`config.mk`:
```
export PLATFORM = asap7
export DESIGN_NAME = regfile_sb
export DESIGN_NICKNAME = d
export VERILOG_FILES = /design/src/rtl/regfile_pkg.sv /design/src/rtl/regfile_scoreboard.sv /design/src/rtl/regfile_sb.sv
export SDC_FILE = /design/constraint.sdc
export NUM_CORES = 1
export LEC_CHECK = 0
export BUFFER_PORTS_ARGS = -buffer_cell BUFx3_ASAP7_75t_R
export CAP_MARGIN = 20
export CORE_ASPECT_RATIO = 0.6
export CORE_MARGIN = 1
export CORE_UTILIZATION = 57
export CORNER = BC
export DETAILED_ROUTE_END_ITERATION = 6
export PLACE_DENSITY = 0.75
export SETUP_SLACK_MARGIN = 20.0
export SLEW_MARGIN = 5
export SYNTH_ARGS = -nofsm -noshare
export SYNTH_HDL_FRONTEND = slang
export SYNTH_HIERARCHICAL = 1
export SYNTH_MINIMUM_KEEP_SIZE = 0
export SYNTH_SLANG_ARGS = --single-unit
export TNS_END_PERCENT = 20
```
`constraint.sdc`:
```
# times in ps, capacitances in fF
create_clock -name clock -period 290 [get_ports clock]
set_input_delay 43.5 -clock clock [delete_from_list [all_inputs] [get_ports clock]]
set_output_delay 43.5 -clock clock [all_outputs]
set_load 0.5 [all_outputs]
```
`src/rtl/regfile_pkg.sv`:
```
// regfile_pkg: shared constants and types for the register file and its scoreboard.
// Contents: default widths, the hard-wired zero-register index, address/data word types.
// Optional feature macro used by regfile_sb: REGFILE_BYPASS_EN.
package regfile_pkg;

  localparam int unsigned DATA_W_DEF = 16;
  localparam int unsigned ADDR_W_DEF = 5;

  // Register 0 always reads zero and can never be reserved.
  localparam int unsigned ZERO_REG = 0;

  typedef logic [ADDR_W_DEF-1:0] reg_addr_t;
  typedef logic [DATA_W_DEF-1:0] reg_data_t;

endpackage

```
`src/rtl/regfile_scoreboard.sv`:
```
// regfile_scoreboard: per-register busy bits tracking outstanding producers.
// Ports:
//   clk_i, rst_ni          clock, asynchronous active-low reset
//   write_en_i/write_reg_i writeback write; clears the busy bit of the written register
//   reserve_i/reserve_reg_i decode reservation request
//   flush_i                synchronous clear of every busy bit (beats reserve)
//   busy_o                 busy vector (bit 0 is always 0)
//   reserve_ok_o           combinational accept of the current reservation
//   pending_count_o        registered count of busy registers
module regfile_scoreboard
  import regfile_pkg::*;
#(
  parameter int unsigned ADDR_W = ADDR_W_DEF,
  localparam int unsigned DEPTH = 2 ** ADDR_W
) (
  input  logic              clk_i,
  input  logic              rst_ni,
  input  logic              write_en_i,
  input  logic [ADDR_W-1:0] write_reg_i,
  input  logic              reserve_i,
  input  logic [ADDR_W-1:0] reserve_reg_i,
  input  logic              flush_i,
  output logic [DEPTH-1:0]  busy_o,
  output logic              reserve_ok_o,
  output logic [ADDR_W:0]   pending_count_o
);

  localparam logic [ADDR_W-1:0] ZERO_ADDR = ADDR_W'(ZERO_REG);

  logic [DEPTH-1:0] busy_q, busy_d;
  logic [ADDR_W:0]  count_q, count_d;
  logic             wr_hit, rsv_nz, rsv_ok_c, rsv_set, inc, dec;

  // Next busy vector and pending count.
  always_comb begin
    wr_hit   = write_en_i && (write_reg_i != ZERO_ADDR);
    rsv_nz   = reserve_reg_i != ZERO_ADDR;
    // Gated by reset so the output reads 0 while held in reset.
    rsv_ok_c = rst_ni && reserve_i &&
               (!rsv_nz || !busy_q[reserve_reg_i] ||
                (write_en_i && (write_reg_i == reserve_reg_i)));
    rsv_set  = rsv_ok_c && rsv_nz && !flush_i;
    inc      = rsv_set && !busy_q[reserve_reg_i];
    // A write to a busy register that is re-reserved in the same cycle keeps it busy.
    dec      = wr_hit && busy_q[write_reg_i] &&
               !(rsv_set && (reserve_reg_i == write_reg_i));

    busy_d = busy_q;
    if (wr_hit) busy_d[write_reg_i] = 1'b0;
    if (rsv_set) busy_d[reserve_reg_i] = 1'b1;
    if (flush_i) busy_d = '0;

    count_d = count_q;
    if (flush_i) begin
      count_d = '0;
    end else if (inc && !dec) begin
      count_d = count_q + (ADDR_W + 1)'(1);
    end else if (dec && !inc) begin
      count_d = count_q - (ADDR_W + 1)'(1);
    end
  end

  // State registers.
  always_ff @(posedge clk_i or negedge rst_ni) begin
    if (!rst_ni) begin
      busy_q  <= '0;
      count_q <= '0;
    end else begin
      busy_q  <= busy_d;
      count_q <= count_d;
    end
  end

  assign busy_o          = busy_q;
  assign reserve_ok_o    = rsv_ok_c;
  assign pending_count_o = count_q;

endmodule

```
`src/rtl/regfile_sb.sv`:
```
// regfile_sb: register file (2 read ports, 1 write port, fixed monitor port) with a
// busy scoreboard for stalling decode on outstanding producers. Register 0 reads 0.
// Ports:
//   clock, reset_n            clock, asynchronous active-low reset
//   Read1/Read2 -> Data1/Data2, Busy1/Busy2   combinational reads
//   Data3                     contents of MON_REG
//   WriteReg/WriteData/RegWrite  writeback port (also clears busy)
//   Reserve/ReserveReg -> ReserveOk   decode reservation
//   Flush                     clear all busy bits
//   PendingCount              number of busy registers
// Build option: REGFILE_BYPASS_EN forwards a same-cycle write to the read ports.
module regfile_sb
  import regfile_pkg::*;
#(
  parameter int unsigned DATA_W  = DATA_W_DEF,
  parameter int unsigned ADDR_W  = ADDR_W_DEF,
  parameter int unsigned MON_REG = 1
) (
  input  logic              clock,
  input  logic              reset_n,
  input  logic [ADDR_W-1:0] Read1,
  input  logic [ADDR_W-1:0] Read2,
  output logic [DATA_W-1:0] Data1,
  output logic [DATA_W-1:0] Data2,
  output logic              Busy1,
  output logic              Busy2,
  output logic [DATA_W-1:0] Data3,
  input  logic [ADDR_W-1:0] WriteReg,
  input  logic [DATA_W-1:0] WriteData,
  input  logic              RegWrite,
  input  logic              Reserve,
  input  logic [ADDR_W-1:0] ReserveReg,
  output logic              ReserveOk,
  input  logic              Flush,
  output logic [ADDR_W:0]   PendingCount
);

  localparam int unsigned       DEPTH     = 2 ** ADDR_W;
  localparam logic [ADDR_W-1:0] ZERO_ADDR = ADDR_W'(ZERO_REG);
  localparam logic [ADDR_W-1:0] MON_ADDR  = ADDR_W'(MON_REG);

  logic [DATA_W-1:0] regs_q [DEPTH];
  logic [DEPTH-1:0]  busy;
  logic              wr_hit;

  assign wr_hit = RegWrite && (WriteReg != ZERO_ADDR);

  regfile_scoreboard #(
    .ADDR_W (ADDR_W)
  ) u_scoreboard (
    .clk_i           (clock),
    .rst_ni          (reset_n),
    .write_en_i      (RegWrite),
    .write_reg_i     (WriteReg),
    .reserve_i       (Reserve),
    .reserve_reg_i   (ReserveReg),
    .flush_i         (Flush),
    .busy_o          (busy),
    .reserve_ok_o    (ReserveOk),
    .pending_count_o (PendingCount)
  );

  // Storage; register 0 is never written.
  always_ff @(posedge clock or negedge reset_n) begin
    if (!reset_n) begin
      for (int i = 0; i < int'(DEPTH); i++) regs_q[i] <= '0;
    end else if (wr_hit) begin
      regs_q[WriteReg] <= WriteData;
    end
  end

  // Read muxing.
  always_comb begin
    Data1 = (Read1 == ZERO_ADDR) ? '0 : regs_q[Read1];
    Data2 = (Read2 == ZERO_ADDR) ? '0 : regs_q[Read2];
    Data3 = (MON_ADDR == ZERO_ADDR) ? '0 : regs_q[MON_ADDR];
    Busy1 = busy[Read1];
    Busy2 = busy[Read2];
`ifdef REGFILE_BYPASS_EN
    // Forward the in-flight write; gated so reads stay 0 while in reset.
    if (reset_n && wr_hit) begin
      if (Read1 == WriteReg) begin
        Data1 = WriteData;
        Busy1 = 1'b0;
      end
      if (Read2 == WriteReg) begin
        Data2 = WriteData;
        Busy2 = 1'b0;
      end
      if (MON_ADDR == WriteReg) Data3 = WriteData;
    end
`endif
  end

endmodule
```
`asap7_excerpts/config.mk`:
```
# Some lines of asap7/config.mk
# The design's config.mk overrides what is set with ?=.
export DONT_USE_CELLS          = *x1p*_ASAP7* *xp*_ASAP7*
export DONT_USE_CELLS          += SDF* ICG*
export IO_PLACER_H             ?= M4
export IO_PLACER_V             ?= M5
export MIN_ROUTING_LAYER       ?= M2
export MIN_CLK_ROUTING_LAYER   ?= M4
export MAX_ROUTING_LAYER       ?= M7
```
`asap7_excerpts/tech.lef`:
```
# Some lines of asap7/lef/asap7_tech_1x_201209.lef
LAYER M1
  TYPE ROUTING ;
  DIRECTION VERTICAL ;
  PITCH 0.036 ;
  WIDTH 0.018 ;
END M1
LAYER M2
  TYPE ROUTING ;
  DIRECTION HORIZONTAL ;
  WIDTH 0.018 ;
  PITCH 0.045 0.036 ;
END M2
LAYER M3
  TYPE ROUTING ;
  DIRECTION VERTICAL ;
  PITCH 0.036 ;
  WIDTH 0.018 ;
END M3
LAYER M4
  TYPE ROUTING ;
  DIRECTION HORIZONTAL ;
  PITCH 0.048 ;
  WIDTH 0.024 ;
END M4
LAYER M5
  TYPE ROUTING ;
  DIRECTION VERTICAL ;
  PITCH 0.048 ;
  WIDTH 0.024 ;
END M5
LAYER M6
  TYPE ROUTING ;
  DIRECTION HORIZONTAL ;
  PITCH 0.064 ;
  WIDTH 0.032 ;
END M6
LAYER M7
  TYPE ROUTING ;
  DIRECTION VERTICAL ;
  PITCH 0.064 ;
  WIDTH 0.032 ;
  TYPE ROUTING ;
  DIRECTION VERTICAL ;
END M7
# Some lines of asap7/lef/asap7sc7p5t_28_R_1x_220121a.lef
SITE asap7sc7p5t
  CLASS CORE ;
  SIZE 0.054 BY 0.270 ;
END asap7sc7p5t
```
`asap7_excerpts/setRC.tcl`:
```
# Some lines of asap7/setRC.tcl
# kohm/um and fF/um, for estimates until the routed wires are extracted.
set_layer_rc -layer M2 -resistance 4.62311E-02 -capacitance 1.84542E-01
set_layer_rc -layer M3 -resistance 3.63251E-02 -capacitance 1.53955E-01
set_layer_rc -layer M4 -resistance 2.03083E-02 -capacitance 1.89434E-01
set_layer_rc -layer M5 -resistance 1.93005E-02 -capacitance 1.71593E-01
set_layer_rc -layer M6 -resistance 1.18619E-02 -capacitance 1.76146E-01
set_layer_rc -layer M7 -resistance 1.25311E-02 -capacitance 1.47030E-01
set_wire_rc -signal -resistance 3.23151E-02 -capacitance 1.73323E-01
set_wire_rc -clock -resistance 5.13971E-02 -capacitance 1.44549E-01
```
`asap7_excerpts/cells.lib`:
```
/* An excerpt, not the whole library; the values are those that the flow read. It holds, for a
   selection of cell families, the type with the most instances after synthesis of run 1. Some cells
   of the worst setup path after synthesis of run 1 are included. Some of that path's arcs have
   their delay table, with only the index points near the path's slews and loads. Of an arc's
   conditions, only those that set its delay on the path are kept. Further tables are examples, with
   their first few index points only. Units and nominal conditions, the same in each file, are given
   once. Everything else is left out. */
/* asap7/lib/NLDM/asap7sc7p5t_AO_RVT_FF_nldm_211120.lib.gz */
library (asap7sc7p5t_AO_RVT_FF_nldm_211120) {
  delay_model : table_lookup;
  capacitive_load_unit (1,ff);
  leakage_power_unit : "1pW";
  time_unit : "1ps";
  voltage_unit : "1V";
  input_threshold_pct_fall : 50;
  input_threshold_pct_rise : 50;
  nom_temperature : 0;
  nom_voltage : 0.77;
  output_threshold_pct_fall : 50;
  output_threshold_pct_rise : 50;
  slew_lower_threshold_pct_fall : 10;
  slew_lower_threshold_pct_rise : 10;
  slew_upper_threshold_pct_fall : 90;
  slew_upper_threshold_pct_rise : 90;
  operating_conditions (PVT_0P77V_0C) {
    process : 1;
    temperature : 0;
    voltage : 0.77;
  }
  lu_table_template (delay_template_7x7_x1) {
    variable_1 : input_net_transition;
    variable_2 : total_output_net_capacitance;
  }
  power_lut_template (power_template_7x7_x1) {
    variable_1 : input_transition_time;
    variable_2 : total_output_net_capacitance;
  }
  cell (AO21x1_ASAP7_75t_R) {
    area : 0.08748;
    leakage_power () {
      value : 82.0151;
    }
    pin (Y) {
      direction : output;
      function : "(A1 * A2) + (B)";
      internal_power () {
        related_pin : "B";
        when : "(!A1 * !A2)";
        rise_power (power_template_7x7_x1) {
          index_1 ("5, 10");
          index_2 ("0.72, 1.44, 2.88");
          values ( \
            "0.124563, 0.130423, 0.135505", \
            "0.118582, 0.123404, 0.128664" \
          );
        }
      }
    }
    pin (A1) {
      direction : input;
      capacitance : 0.620008;
    }
    pin (A2) {
      direction : input;
      capacitance : 0.634173;
    }
    pin (B) {
      direction : input;
      capacitance : 0.634463;
    }
  }
  cell (AO32x1_ASAP7_75t_R) {
    area : 0.11664;
    pin (Y) {
      direction : output;
      function : "(A1 * A2 * A3) + (B1 * B2)";
      timing () {
        related_pin : "B1";
        timing_sense : positive_unate;
        timing_type : combinational;
        when : "(A1 * A2 * !A3 * B2)";
        cell_fall (delay_template_7x7_x1) {
          index_1 ("5, 10");
          index_2 ("0.72, 1.44, 2.88");
          values ( \
            "20.4311, 22.8672, 26.9813", \
            "21.7358, 24.1981, 28.2935" \
          );
        }
      }
    }
    pin (A1) {
      direction : input;
      capacitance : 0.555933;
    }
    pin (A2) {
      direction : input;
      capacitance : 0.469737;
    }
    pin (A3) {
      direction : input;
      capacitance : 0.517448;
    }
    pin (B1) {
      direction : input;
      capacitance : 0.485909;
    }
    pin (B2) {
      direction : input;
      capacitance : 0.443089;
    }
  }
}
/* asap7/lib/NLDM/asap7sc7p5t_OA_RVT_FF_nldm_211120.lib.gz */
library (asap7sc7p5t_OA_RVT_FF_nldm_211120) {
  lu_table_template (delay_template_7x7_x1) {
    variable_1 : input_net_transition;
    variable_2 : total_output_net_capacitance;
  }
  cell (OA211x2_ASAP7_75t_R) {
    area : 0.11664;
    leakage_power () {
      value : 109.87;
    }
    pin (Y) {
      direction : output;
      function : "(A1 * B * C) + (A2 * B * C)";
      timing () {
        related_pin : "B";
        timing_sense : positive_unate;
        timing_type : combinational;
        when : "(A1 * A2 * C)";
        cell_fall (delay_template_7x7_x1) {
          index_1 ("10, 20, 40");
          index_2 ("1.44, 2.88");
          values ( \
            "27.1545, 30.0301", \
            "30.2822, 33.1619", \
            "37.2423, 40.0897" \
          );
        }
      }
    }
    pin (A1) {
      direction : input;
      capacitance : 0.541166;
    }
    pin (A2) {
      direction : input;
      capacitance : 0.570419;
    }
    pin (B) {
      direction : input;
      capacitance : 0.437017;
    }
    pin (C) {
      direction : input;
      capacitance : 0.447261;
    }
  }
}
/* asap7/lib/NLDM/asap7sc7p5t_SIMPLE_RVT_FF_nldm_211120.lib.gz */
library (asap7sc7p5t_SIMPLE_RVT_FF_nldm_250407) {
  lu_table_template (delay_template_7x7) {
    variable_1 : input_net_transition;
    variable_2 : total_output_net_capacitance;
  }
  cell (NAND2x1_ASAP7_75t_R) {
    area : 0.08748;
    cell_leakage_power : 73.0228;
    leakage_power () {
      value : 73.0228;
    }
    pin (Y) {
      direction : output;
      function : "(!A) + (!B)";
    }
    pin (A) {
      direction : input;
      capacitance : 1.07898;
    }
    pin (B) {
      direction : input;
      capacitance : 1.08055;
    }
  }
  cell (NOR3x2_ASAP7_75t_R) {
    area : 0.2916;
    pin (Y) {
      direction : output;
      function : "(!A * !B * !C)";
      timing () {
        related_pin : "A";
        timing_sense : negative_unate;
        timing_type : combinational;
        cell_fall (delay_template_7x7) {
          index_1 ("5, 10, 20, 40");
          index_2 ("1.44, 2.88");
          values ( \
            "6.8736, 8.78423", \
            "8.31206, 10.2311", \
            "10.2493, 12.7746", \
            "12.8707, 16.1355" \
          );
        }
      }
    }
    pin (A) {
      direction : input;
      capacitance : 2.90047;
    }
    pin (B) {
      direction : input;
      capacitance : 2.83544;
    }
    pin (C) {
      direction : input;
      capacitance : 2.63188;
    }
  }
  cell (OR5x1_ASAP7_75t_R) {
    area : 0.11664;
    pin (Y) {
      direction : output;
      function : "(A) + (B) + (C) + (D) + (E)";
      timing () {
        related_pin : "E";
        timing_sense : positive_unate;
        timing_type : combinational;
        cell_fall (delay_template_7x7) {
          index_1 ("5, 10");
          index_2 ("0.72, 1.44");
          values ( \
            "31.5083, 34.6834", \
            "32.3439, 35.5111" \
          );
        }
      }
    }
    pin (A) {
      direction : input;
      capacitance : 0.56734;
    }
    pin (B) {
      direction : input;
      capacitance : 0.522478;
    }
    pin (C) {
      direction : input;
      capacitance : 0.520474;
    }
    pin (D) {
      direction : input;
      capacitance : 0.52088;
    }
    pin (E) {
      direction : input;
      capacitance : 0.561649;
    }
  }
}
/* asap7/lib/NLDM/asap7sc7p5t_SEQ_RVT_FF_nldm_220123.lib */
library (asap7sc7p5t_SEQ_RVT_FF_nldm_220123) {
  power_lut_template (passive_power_template_7x1) {
    variable_1 : input_transition_time;
  }
  cell (DFFASRHQNx1_ASAP7_75t_R) {
    area : 0.37908;
    leakage_power () {
      value : 190.671;
    }
    pin (QN) {
      direction : output;
      function : "IQN";
    }
    pin (CLK) {
      direction : input;
      capacitance : 0.503152;
      internal_power () {
        when : "(!D * !RESETN * !SETN * !QN)";
        rise_power (passive_power_template_7x1) {
          index_1 ("5, 10, 20");
          values ( \
            "0.3345, 0.32966, 0.324972" \
          );
        }
      }
    }
    pin (D) {
      direction : input;
      capacitance : 0.623429;
    }
    pin (RESETN) {
      direction : input;
      capacitance : 0.802909;
    }
    pin (SETN) {
      direction : input;
      capacitance : 1.16446;
    }
    ff (IQN,IQNN) {
      clear : "!SETN";
      clocked_on : "CLK";
      next_state : "!D";
      preset : "!RESETN";
    }
  }
}
```
Cells and area after synthesis of run 1, for the excerpt's cell types --
Cells by type:
- AO21x1 | number 596, area 52.138 um^2
- DFFASRHQNx1 | number 534, area 202.429 um^2
- NAND2x1 | number 525, area 45.927 um^2
- OA211x2 | number 443, area 51.672 um^2
- AO32x1 | number 32, area 3.732 um^2
- OR5x1 | number 8, area 0.933 um^2
- NOR3x2 | number 1, area 0.292 um^2
- other types (33) | number 1873, area 157.420 um^2
- all cells | number 4012, area 514.543 um^2

Slew, load and delay along the worst setup path after synthesis of run 1 --
OpenSTA, ideal clock, no wires.
Launch: path type input to register, arrival at the input port 43.5 ps
Arc by arc:
- BUFx4f | timing arc A to Y, edges rise to rise, slew at the input 0.0 ps, fanout 9, load capacitance 8.83 fF, arc delay 15.3 ps
- NOR3x2 | timing arc A to Y, edges rise to fall, slew at the input 16.3 ps, fanout 4, load capacitance 2.73 fF, arc delay 11.6 ps
- OA211x2 | timing arc B to Y, edges fall to fall, slew at the input 16.2 ps, fanout 1, load capacitance 0.49 fF, arc delay 27.2 ps
- AO32x1 | timing arc B1 to Y, edges fall to fall, slew at the input 8.8 ps, fanout 1, load capacitance 0.56 fF, arc delay 20.9 ps
- OR5x1 | timing arc E to Y, edges fall to fall, slew at the input 8.0 ps, fanout 1, load capacitance 1.16 fF, arc delay 33.9 ps
- OA31x2 | timing arc A3 to Y, edges fall to fall, slew at the input 13.8 ps, fanout 6, load capacitance 6.14 fF, arc delay 26.0 ps
- AND3x2 | timing arc C to Y, edges fall to fall, slew at the input 21.1 ps, fanout 2, load capacitance 1.63 fF, arc delay 18.6 ps
- OR3x1 | timing arc A to Y, edges fall to fall, slew at the input 7.4 ps, fanout 1, load capacitance 1.33 fF, arc delay 20.8 ps
- BUFx6f | timing arc A to Y, edges fall to fall, slew at the input 11.6 ps, fanout 8, load capacitance 7.13 fF, arc delay 16.1 ps
- OR3x1 | timing arc C to Y, edges fall to fall, slew at the input 9.5 ps, fanout 1, load capacitance 1.10 fF, arc delay 21.9 ps
- OAI22x1 | timing arc B1 to Y, edges fall to rise, slew at the input 10.6 ps, fanout 1, load capacitance 0.62 fF, arc delay 10.1 ps
End of the path: data arrival time 266.0 ps, data required time 274.5 ps, slack 8.5 ps

==> metrics, run 1 <==
Final Hold Violating Endpoints 1; clock slew at the register clock pins of the worst setup and hold paths 19 ps; nature of the critical path endpoint primary output; type of origin of the critical path flip-flop; Detailed Routing Iterations Pass 1 4; Final Cycle Share 110.9%; largest net degree at the start of global routing 110; areal power density over the cells 15690 nW/um^2; chain of cells forming the critical path NAND2x1 -> OA211x2 -> OR3x1 -> AND3x1 -> OR3x1 -> OA211x2 -> BUFx3; Cell Count, Final, Fillers Out 4846; die area 1031 um^2; source of the critical timing path regs_q[300]; Least-Margin Pin Slew 321.9 ps; Async S/R FF share, synth 100.0%; pins over their slew limit 8; DP Wirelength 10.56 mm; CP max-delay cell DFFASRHQNx1; antenna fix cells 0; Sinks on Clock Net 534; Remaining Overflow, GRT 0; Data required, critical path 247 ps; post-synthesis sequential area ratio 39.34%; global-route total usage across every layer 17.33%; Max Root-Sink Buffers 3; layout-stage area growth over the synthesis result 11.10%; Final #Nets 4654; RD Place Congestion 0.6090; drt drc 0; number of H-tree levels 1; total placed cells including tap cells 4729; R2R setup slack 13 ps; global-route wire length before repair 22.01 mm; cts bufs inserted 26; post-synthesis instance area 514.5 um^2; via/cell ratio 8.831; residual antenna-violating net count after detailed routing 0; top area cells in the synthesized netlist DFFASRHQNx1 (39%), AO21x1 (10%), OA211x2 (10%); root buffer cell BUFx8; highest fanout seen on the critical path 3; detailed router's first-iteration violation count 1549; I/O pin count 98; TritonCTS clock tree built; number of instances in the synthesized netlist 4012; detail-routed net length per standard cell 3.174 um; insertion delay of the later-clocked pin in the worst-skew pair 83 ps; kind of path behind the tightest hold check input port to flip-flop; CP Data Arrival Time 278 ps; flop and latch count out of synthesis 534; via count of the first global-routing pass 35.23k; standard-cell rows 85; relative slew slack -0.5876%; RSZ-0062 raised after global routing true; Placement Setup Slack -12.00 ps; outcome finished, violations left; post-layout min period 321.6 ps; achievable clock frequency 3109 MHz; failing checks hold timing, slew limit, setup timing; largest voltage drop on the vdd net 7377 uV; vertical die dimension 25.27 um; number of buffers added on ports 97; total wire length after detailed routing 15.38 mm; Crit path largest cell delay 54 ps; average cell area after synthesis 0.1283 um^2; CP Class flip-flop to primary output; proportion of layout cells with a drive suffix above 1 28.08%; count of warnings emitted by yosys 33; fin worst setup slack -31.61 ps; number of vias in the routed layout 42.79k; area share of the leading cell type in the synthesized netlist 39.34%; Setup-failing EPs final 35; Cell variety after synth 40; most used flip-flop cell after synthesis DFFASRHQNx1; max-capacitance violation count 0; Post-Route Skew 8.824 ps; setup TNS -773.5 ps; Core ar. 888.6 um^2; leading area contributor after synthesis DFFASRHQNx1; final-layout worst hold slack -1.138 ps; critical hold path startpoint WriteData[8]; Die Wd 40.79 um; initial cell density of the core 57.91%; worst reg2reg startpoint u_scoreboard/busy_o[6]; leakage power figure 307.6 nW
## area by class of cell
type	instances	area, um^2
Sequential cell	534	202.4
Clock buffer	37	10.34
Multi-Input combinational cell	2751	267.7
Timing Repair Buffer	441	46.07
Clock inverter	11	1.210
Tie cell	534	23.36
Fill cell	4866	316.9
Tap cell	213	6.211
Inverter	325	14.38
## where the power goes
group | internal (mW) | switching (mW) | total (mW) | leakage [nW]
Sequential | 3.24 | 0.618 | 3.86 | 63.4
Combinational | 1.66 | 1.38 | 3.04 | 233
Clock | 1.04 | 1.03 | 2.07 | 11.1
## per-layer routing
layer	up-vias	track usage, %	wire, um
M5	9	1.982	296
M2	23180	44.85	4935
M1	14420	-	-
M3	4825	30.78	6621
M6	0	0	15
M7	-	0	0
M4	355	8.448	3512
## through the flow
stage	area [um^2]	util (%)	power (mW)
3_3_place_gp	553.7	62.32	6.769
5_1_grt	571.7	64.33	9.164
6_report	571.7	64.33	8.969
3_5_place_dp	553.7	62.32	6.805
4_1_cts	570.5	64.21	8.885
2_1_floorplan	537.8	-	6.275
## kinds of logic after synthesis
| logic type | share of synthesized area (%) |
|---|---|
| flops | 39.34 |
| other cells | 0.01700 |
| xor+xnor | 0.1870 |
| simple gates | 23.76 |
| compound gates | 28.02 |
| buf+inv | 8.679 |
## worst paths after layout
kind,endpoint,cells past startpoint
min reg2reg,regs_q[460],2
max,Data1[12],7
min in group asynchronous,regs_q[301],4
max in group asynchronous,regs_q[467],5
max reg2reg,u_scoreboard/pending_count_o[5],12
min,regs_q[456],2
## synth_stat cells (15+ instances only)
cell type    instances
OA21x2             182
AOI221x1            15
AOI211x1            32
AO221x1             25
AND3x1              85
DFFASRHQNx1        534
INVx1              322
OA33x2              18
AO32x1              32
OA211x2            443
NAND2x1            525
NOR2x1             407
AO21x1             596
OR3x1              163
OR2x2               34
BUFx2              357
AND2x2             100
AND4x1              38
BUFx3               33
## worst max-delay path, delay by kind of cell, from the launching register on
family	cells	cell delay, ps
and+or+nand+nor	4	64
AOI/OAI and AO/OA	2	59
DFF	1	54
buffers and inverters	1	16
## registers in the layout (all words and copies together) (netlist names)
signal / cells
regs_q: 480
u_scoreboard/busy_o: 32
Data3: 16
u_scoreboard/pending_count_o: 6
## cell usage in the layout, fill, tap and decap left out, types with 20 or more instances in the layout
| cell | instances |
|---|---|
| AND4x1 | 38 |
| BUFx16f | 24 |
| BUFx6f | 115 |
| AO21x1 | 593 |
| AND3x1 | 85 |
| OA21x2 | 182 |
| INVx1 | 315 |
| DFFASRHQNx1 | 534 |
| NAND2x1 | 524 |
| AO221x1 | 25 |
| AOI211x1 | 32 |
| AO32x1 | 32 |
| OR2x2 | 34 |
| OR3x1 | 158 |
| TIEHIx1 | 534 |
| BUFx2 | 20 |
| BUFx3 | 301 |
| NOR2x1 | 407 |
| OA211x2 | 443 |
| AND2x2 | 98 |
## timing repair
action | 4_1_cts | 5_1_grt
resized for setup | 16 | 5
hold buffers | 18 | 1
setup endpoints to repair | 55 | 60
endpoints found under the hold margin | 187 | 1
setup buffers | 40 | 10
pin swaps | 60 | 41
(Power assumes the default switching activity.)
==> inputs of run 2 (changes only) <==
Settings changed: ABC_AREA set to 1, CORE_UTILIZATION 57 to 58, PLACE_DENSITY 0.75 to 0.76, SLEW_MARGIN 5 to not set.
==> run 2 against run 1 <==
  * The run ends with setup timing unresolved
  * Final area grew 15%
  * Worst setup slack better by 10 ps
  * Flip-flop and latch count unchanged
  * Synthesized cell count grew 21%
  * Critical endpoint is now u_scoreboard/pending_count_o[5]
  * First-iteration DRC count decreased by 37%
  * Combinational power is 3% higher
  * Critical path type is now flip-flop to flip-flop
  * Final cell count grew 19%
  * Fmax is 3.3% higher
  * Register-to-register slack worse by 35 ps
==> metrics, run 2 <==
outcome finished, violations left; failing checks setup timing; area share of the leading cell type in the synthesized netlist 33.93% (-5.4 points); part of the total power dissipated in combinational logic 37.4% (+3.5 points); most flop-heavy register regs_q; Least-Margin Pin Slew 316.4 ps (-5.437 ps); footprint of the multi-input gates 336.4 um^2 (+26%); via/cell ratio 8.147 (-7.7%); Detailed Routing Iterations Pass 1 4 (unchanged); Final Cycle Share 107.3% (-3.6 points); final standard cell utilization of the core 64.58% (+0.25 points); Final Hold Violating Endpoints 0 (-1); Die Wd 43.40 um (+6.4%); flip-flop count of the largest register after layout 480 (unchanged); number of inserted filler cells in the final layout 5542 (+14%); post-synthesis sequential area ratio 33.93% (-5.4 points); most common library cell in the layout ignoring fill and taps NOR2x1; leakage power figure 338.9 nW (+10%); Post-Route Skew 8.669 ps (-0.1556 ps); leading area contributor after synthesis DFFASRHQNx1; detailed router's first-iteration violation count 972 (-37%); most frequent cells in the layout NOR2x1 (768), NAND2x1 (737), OAI21x1 (566); DP Wirelength 12.07 mm (+14%); CP Class flip-flop to flip-flop; number of H-tree levels 1 (unchanged); I/O pin count 98 (unchanged); via count of the first global-routing pass 39.56k (+12%); proportion of layout cells with a drive suffix above 1 16.71% (-11 points); Async S/R FF share, synth 100.0% (unchanged); global-route wire length before repair 24.42 mm (+11%); CP Data Arrival Time 373 ps (+95 ps); relative slew slack 1.111% (+1.7 points); most used flip-flop cell after synthesis DFFASRHQNx1; Cell Count, Final, Fillers Out 5764 (+19%); switching power as a share of total power 38.71% (+4.9 points); Cell variety after synth 40 (unchanged); standard-cell rows 91 (+7.1%); highest fanout seen on the critical path 4 (+1); insertion delay of the later-clocked pin in the worst-skew pair 81 ps (-2 ps); sequential power share 37.9% (-5.1 points); top cells by instance count after synthesis NOR2x1 (770), NAND2x1 (743), OAI21x1 (566), DFFASRHQNx1 (534), INVx1 (519); part of the power in the clock network 24.6% (+1.5 points); placed instance area 637.9 um^2 (+15%); cell area after layout 656.4 um^2 (+15%); drt drc 0 (unchanged); total placed cells including tap cells 5655 (+20%); vertical die dimension 26.84 um (+6.2%); Core ar. 1016 um^2 (+14%); count of warnings emitted by yosys 33 (unchanged); max-capacitance violation count 0 (unchanged); clock slew at the register clock pins of the worst setup and hold paths 29 ps (+10 ps); areal power density over the cells 12770 nW/um^2 (-19%); detail-routed net length per standard cell 2.927 um (-7.8%); Remaining Overflow, GRT 0 (unchanged); RD Place Congestion 0.6346 (+4.2%); Final #Nets 5557 (+19%); die area 1165 um^2 (+13%); RSZ-0062 raised after global routing true; M3 layer wire length in the routed design 7.514 mm (+13%); total wire length after detailed routing 16.87 mm (+9.7%); average cell area after synthesis 0.1228 um^2 (-4.3%); top area cells in the synthesized netlist DFFASRHQNx1 (34%), NOR2x1 (11%), OAI21x1 (11%); number of instances in the synthesized netlist 4858 (+21%); residual antenna-violating net count after detailed routing 0 (unchanged); total internal power 5.139 mW (-13%); layout-stage area growth over the synthesis result 10.03%; Max Root-Sink Buffers 3 (unchanged); Sinks on Clock Net 534 (unchanged); most frequently used cell type in the post-synthesis netlist NOR2x1; switching pwr 3.246 mW (+7.1%); type of origin of the critical path flip-flop; number of buffers added on ports 97 (unchanged); Setup-failing EPs final 10 (-71%); cts bufs inserted 27 (+3.8%); global-route total usage across every layer 16.90% (-0.43 points); Data required, critical path 352 ps (+105 ps); flop and latch count out of synthesis 534 (unchanged); root buffer cell BUFx8; nature of the critical path endpoint flip-flop; pins over their slew limit 0 (-8); number of vias in the routed layout 46.96k (+9.7%); wl on M2 5.507 mm (+12%); post-layout min period 311.2 ps (-10.41 ps); post-synthesis instance area 596.6 um^2 (+16%); largest voltage drop on the vdd net 6520 uV (-12%); initial cell density of the core 58.70% (+0.79 points); footprint of the flip-flops and latches 202.4 um^2 (unchanged); TritonCTS clock tree built; kind of path behind the tightest hold check input port to flip-flop; largest net degree at the start of global routing 124 (+13%); achievable clock frequency 3213 MHz (+3.3%); fin worst setup slack -21.20 ps (+10.41 ps); Placement Setup Slack -38.70 ps (-26.70 ps); M4 routed WL 3.625 mm (+3.2%); antenna fix cells 0 (unchanged)
## run 2: changes by cell type after synthesis, moves of 175 or more
cell	previous run	this run
INVx1	322	519
NOR2x1	407	770
BUFx2	357	182
NAND2x1	525	743
OA211x2	443	0
OAI21x1	12	566
AOI21x1	3	416
## run 2: metrics by stage
stage               power (mW)  hold WS (ps)  setup TNS, ps
floorplan                5.737         26.60         -46.69
global placement         6.228         42.34         -182.3
detailed placement       6.263         42.57         -205.6
CTS                      8.328        0.5954         -70.07
global route             8.588         3.531         -204.3
finish                   8.384         1.065         -145.5
## run 2: timing repair
item | 4_1_cts | 5_1_grt
setup buffers | 18 | 5
endpoints found under the hold margin | 182 | 0
hold buffers | 35 | 0
endpoints found under the setup margin | 39 | 41
cloned | 1 | 0
pin swaps | 169 | 68
resized for setup | 52 | 26
## run 2: cell families after synthesis
group	count (synthesis)	share of synthesized area (%)
simple gates	1769	26.86
xor+xnor	9	0.2420
flops	534	33.93
fa+ha+maj	1	0.02200
compound gates	1606	29.12
buf+inv	937	9.815
other cells	2	0.01466
## run 2: cell type report
cell class | instances | share of cell area (%)
clock buffers | 45 | 1.668
flip-flops and latches | 534 | 30.84
well taps | 228 | 1.013
multi-input cells | 3385 | 51.26
tie cells | 534 | 3.559
repair buffers | 488 | 7.739
clock inverters | 4 | 0.05331
inverters | 546 | 3.872
## run 2: power groups by stage
stage	sequential (mW)	combinational (mW)	clock, mW
finish	3.18	3.14	2.07
global route	3.20	3.26	2.13
CTS	3.18	3.10	2.06
detailed placement	3.22	3.04	0
global placement	3.22	3.01	0
floorplan	3.18	2.56	0
## run 2: metal layers
metal	part of all wire, %	global-route usage [%]	up-vias
M7	0	0	-
M6	0.036	0	0
M5	1.3	1.288	10
M4	21	7.340	305
M3	45	31.04	4743
M2	33	43.74	25660
M1	-	-	16240
## run 2: critical path: stages, from the launching register on
cell and delay [ps]:
DFFASRHQNx1 53, NOR2x1 17, INVx1 10, AOI21x1 11, OAI21x1 8, NAND2x1 14, NOR2x1 12, AOI21x1 16
BUFx3 19, NOR3x2 12, AOI21x1 21, BUFx3 18, OAI21x1 10, NAND2x1 19, NOR2x2 14, AOI21x1 14
AOI21x1 10, OAI21x1 10
## run 2: worst paths after layout
| path | cells past startpoint | from | slack [ps] | to |
|---|---|---|---|---|
| max | 17 | u_scoreboard/busy_o[24] | -21 | u_scoreboard/pending_count_o[5] |
| min | 4 | WriteData[5] | 1 | regs_q[309] |
| max reg2reg | 17 | u_scoreboard/busy_o[24] | -21 | u_scoreboard/pending_count_o[5] |
| min reg2reg | 1 | u_scoreboard/busy_o[0] | 43 | u_scoreboard/busy_o[0] |
| max in group asynchronous | 6 | reset_n | 117 | regs_q[256] |
| min in group asynchronous | 4 | reset_n | 3 | u_scoreboard/busy_o[24] |
==> inputs of run 3 (changes only) <==
Settings changed: CORE_UTILIZATION 58 to 59, CTS_BUF_LIST set to BUFx8_ASAP7_75t_R, PLACE_DENSITY 0.76 to 0.81.
==> run 3 against run 2 <==
  * Die area fell by 1.6%
  * Final area rose by 0.88%
  * The run still ends with setup timing unresolved
  * Global-route usage rose by 0.33 points
  * Critical path type is now input port to primary output
  * Fmax is 3.5% higher
  * Sequential share of layout area decreased by 0.27 points
  * Sequential power about the same
  * Worst setup slack better by 10 ps
  * Non-clock buffer count is the same
  * First-iteration DRC count grew 19%
==> metrics, run 3 (same netlist as run 2, synthesis figures left out) <==
outcome finished, violations left; failing checks setup timing; Setup-failing EPs final 8 (-2); standard-cell rows 90 (-1.1%); overall power of the completed layout 8.548 mW (+2.0%); Placement Setup Slack -27.03 ps (+11.67 ps); type of origin of the critical path input port; RSZ-0062 raised after global routing true; insertion delay of the later-clocked pin in the worst-skew pair 76 ps (-5 ps); cts bufs inserted 58 (+110%); Core ar. 996.0 um^2 (-2.0%); Final Cycle Share 103.7% (-3.6 points); root buffer cell BUFx8; total placed cells including tap cells 5631 (-0.42%); DP Wirelength 11.87 mm (-1.7%); number of buffers added on ports 97 (unchanged); areal power density over the cells 12910 nW/um^2 (+1.1%); Sinks on Clock Net 534 (unchanged); Data required, critical path 247 ps (-105 ps); post-layout min period 300.8 ps (-10.44 ps); Cells on Worst Hold Path 3 (-1); max-capacitance violation count 0 (unchanged); die area 1146 um^2 (-1.6%); Final Hold Violating Endpoints 0 (unchanged); detail-routed net length per standard cell 2.871 um (-1.9%); largest net degree at the start of global routing 94 (-24%); I/O pin count 98 (unchanged); kind of path behind the tightest hold check input port to flip-flop; via count of the first global-routing pass 40.25k (+1.7%); drt drc 0 (unchanged); global-route total usage across every layer 17.24% (+0.33 points); CP Capture Point Busy1; CP Class input port to primary output; largest voltage drop on the vdd net 5270 uV (-19%); fin worst setup slack -10.76 ps (+10.44 ps); relative slew slack 30.00% (+29 points); TritonCTS clock tree built; Register-to-Register Path Depth 16 (-1); CP Data Arrival Time 257 ps (-116 ps); most common library cell in the layout ignoring fill and taps NOR2x1; Final #Nets 5588 (+0.56%); destination of the worst register-to-register timing path u_scoreboard/pending_count_o[3]; most frequent cells in the layout NOR2x1 (767), NAND2x1 (735), OAI21x1 (566); most flop-heavy register regs_q; RD Place Congestion 0.6365 (+0.30%); number of vias in the routed layout 47.15k (+0.41%); nature of the critical path endpoint primary output; layout-stage area growth over the synthesis result 11.00%; Die Wd 43.05 um (-0.81%); Post-Route Skew 5.959 ps (-2.710 ps); residual antenna-violating net count after detailed routing 0 (unchanged); leakage power figure 344.6 nW (+1.7%); Remaining Overflow, GRT 0 (unchanged); R2R setup slack -8 ps (+13 ps); global-route wire length before repair 24.40 mm (-0.10%); proportion of layout cells with a drive suffix above 1 17.37% (+0.66 points); highest fanout seen on the critical path 51 (+47); Max Root-Sink Buffers 3 (unchanged); detailed router's first-iteration violation count 1156 (+19%); flip-flop count of the largest register after layout 480 (unchanged); source of the critical timing path Read1[0]; Detailed Routing Iterations Pass 1 4 (unchanged); Cell Count, Final, Fillers Out 5816 (+0.90%); worst reg2reg startpoint u_scoreboard/busy_o[18]; pins over their slew limit 0 (unchanged); initial cell density of the core 59.90% (+1.2 points); final-layout worst hold slack 3.502 ps (+2.437 ps); Least-Margin Pin Slew 224.0 ps (-92.45 ps); clock slew at the register clock pins of the worst setup and hold paths 13 ps (-16 ps); antenna fix cells 0 (unchanged); number of H-tree levels 2 (+1); via/cell ratio 8.107 (-0.49%); total wire length after detailed routing 16.70 mm (-1.0%); vertical die dimension 26.63 um (-0.79%); achievable clock frequency 3325 MHz (+3.5%)
## run 3: changes by cell type in the layout (fill, tap and decap cells not counted), sizes merged
cell / delta
BUF: +27
INV: +27
## run 3: routing by layer
layer	wire, um	GRT usage [%]	part of all wire, %	up-vias
M7	0	0.009790	0	-
M6	29	0.005367	0.17	0
M5	376	2.351	2.3	20
M4	3812	8.098	23	443
M3	7373	31.66	44	5006
M2	5103	43.07	31	25360
M1	-	-	-	16330
## run 3: area by class of cell
class / instances / area (um^2)
Inverter: 546 / 25.69
Clock buffer: 72 / 12.60
Fill cell: 5105 / 333.8
Sequential cell: 534 / 202.4
Multi-Input combinational cell: 3385 / 336.7
Timing Repair Buffer: 488 / 53.19
Tie cell: 534 / 23.36
Tap cell: 226 / 6.590
Clock inverter: 31 / 1.604
## run 3: worst min path at each step
stage	end	slack, ps	from
2_1_floorplan	Data3[0]	27	reset_n
3_3_place_gp	regs_q[377]	45	regs_q[377]
3_5_place_dp	u_scoreboard/pending_count_o[0]	45	u_scoreboard/pending_count_o[0]
4_1_cts	regs_q[394]	0.1	WriteData[10]
5_1_grt	regs_q[394]	2	WriteData[10]
6_report	regs_q[318]	4	WriteData[14]
## run 3: through the flow
stage	instance area, um^2	setup TNS, ps	utilization (%)
detailed placement	637.0	-130.7	63.96
finish	662.2	-45.91	66.49
CTS	656.7	-16.30	65.94
global placement	637.0	-112.6	63.96
global route	662.2	-77.79	66.49
floorplan	620.6	-46.69	-
## run 3: what timing repair did
action                     in CTS  in global routing
hold buffers                   31                  0
pin swaps                      35                155
gates resized for setup        28                 90
setup endpoints to repair      40                 41
cloned                          1                  2
setup buffers                  28                 19
hold endpoints to repair      128                  0
## run 3: where the power goes
group | leakage [nW] | switching [mW] | internal (mW)
clock | 11.7 | 1.06 | 1.15
sequential | 59.7 | 0.320 | 2.87
combinational | 273 | 1.92 | 1.24
## run 3: critical path, cell delays in order
cell	delay [ps]
BUFx12f	14
BUFx24	27
NAND2x1	38
AOI21x1	15
OAI21x1	15
AOI21x1	9
OAI21x1	14
NAND2x1	8
BUFx3	14
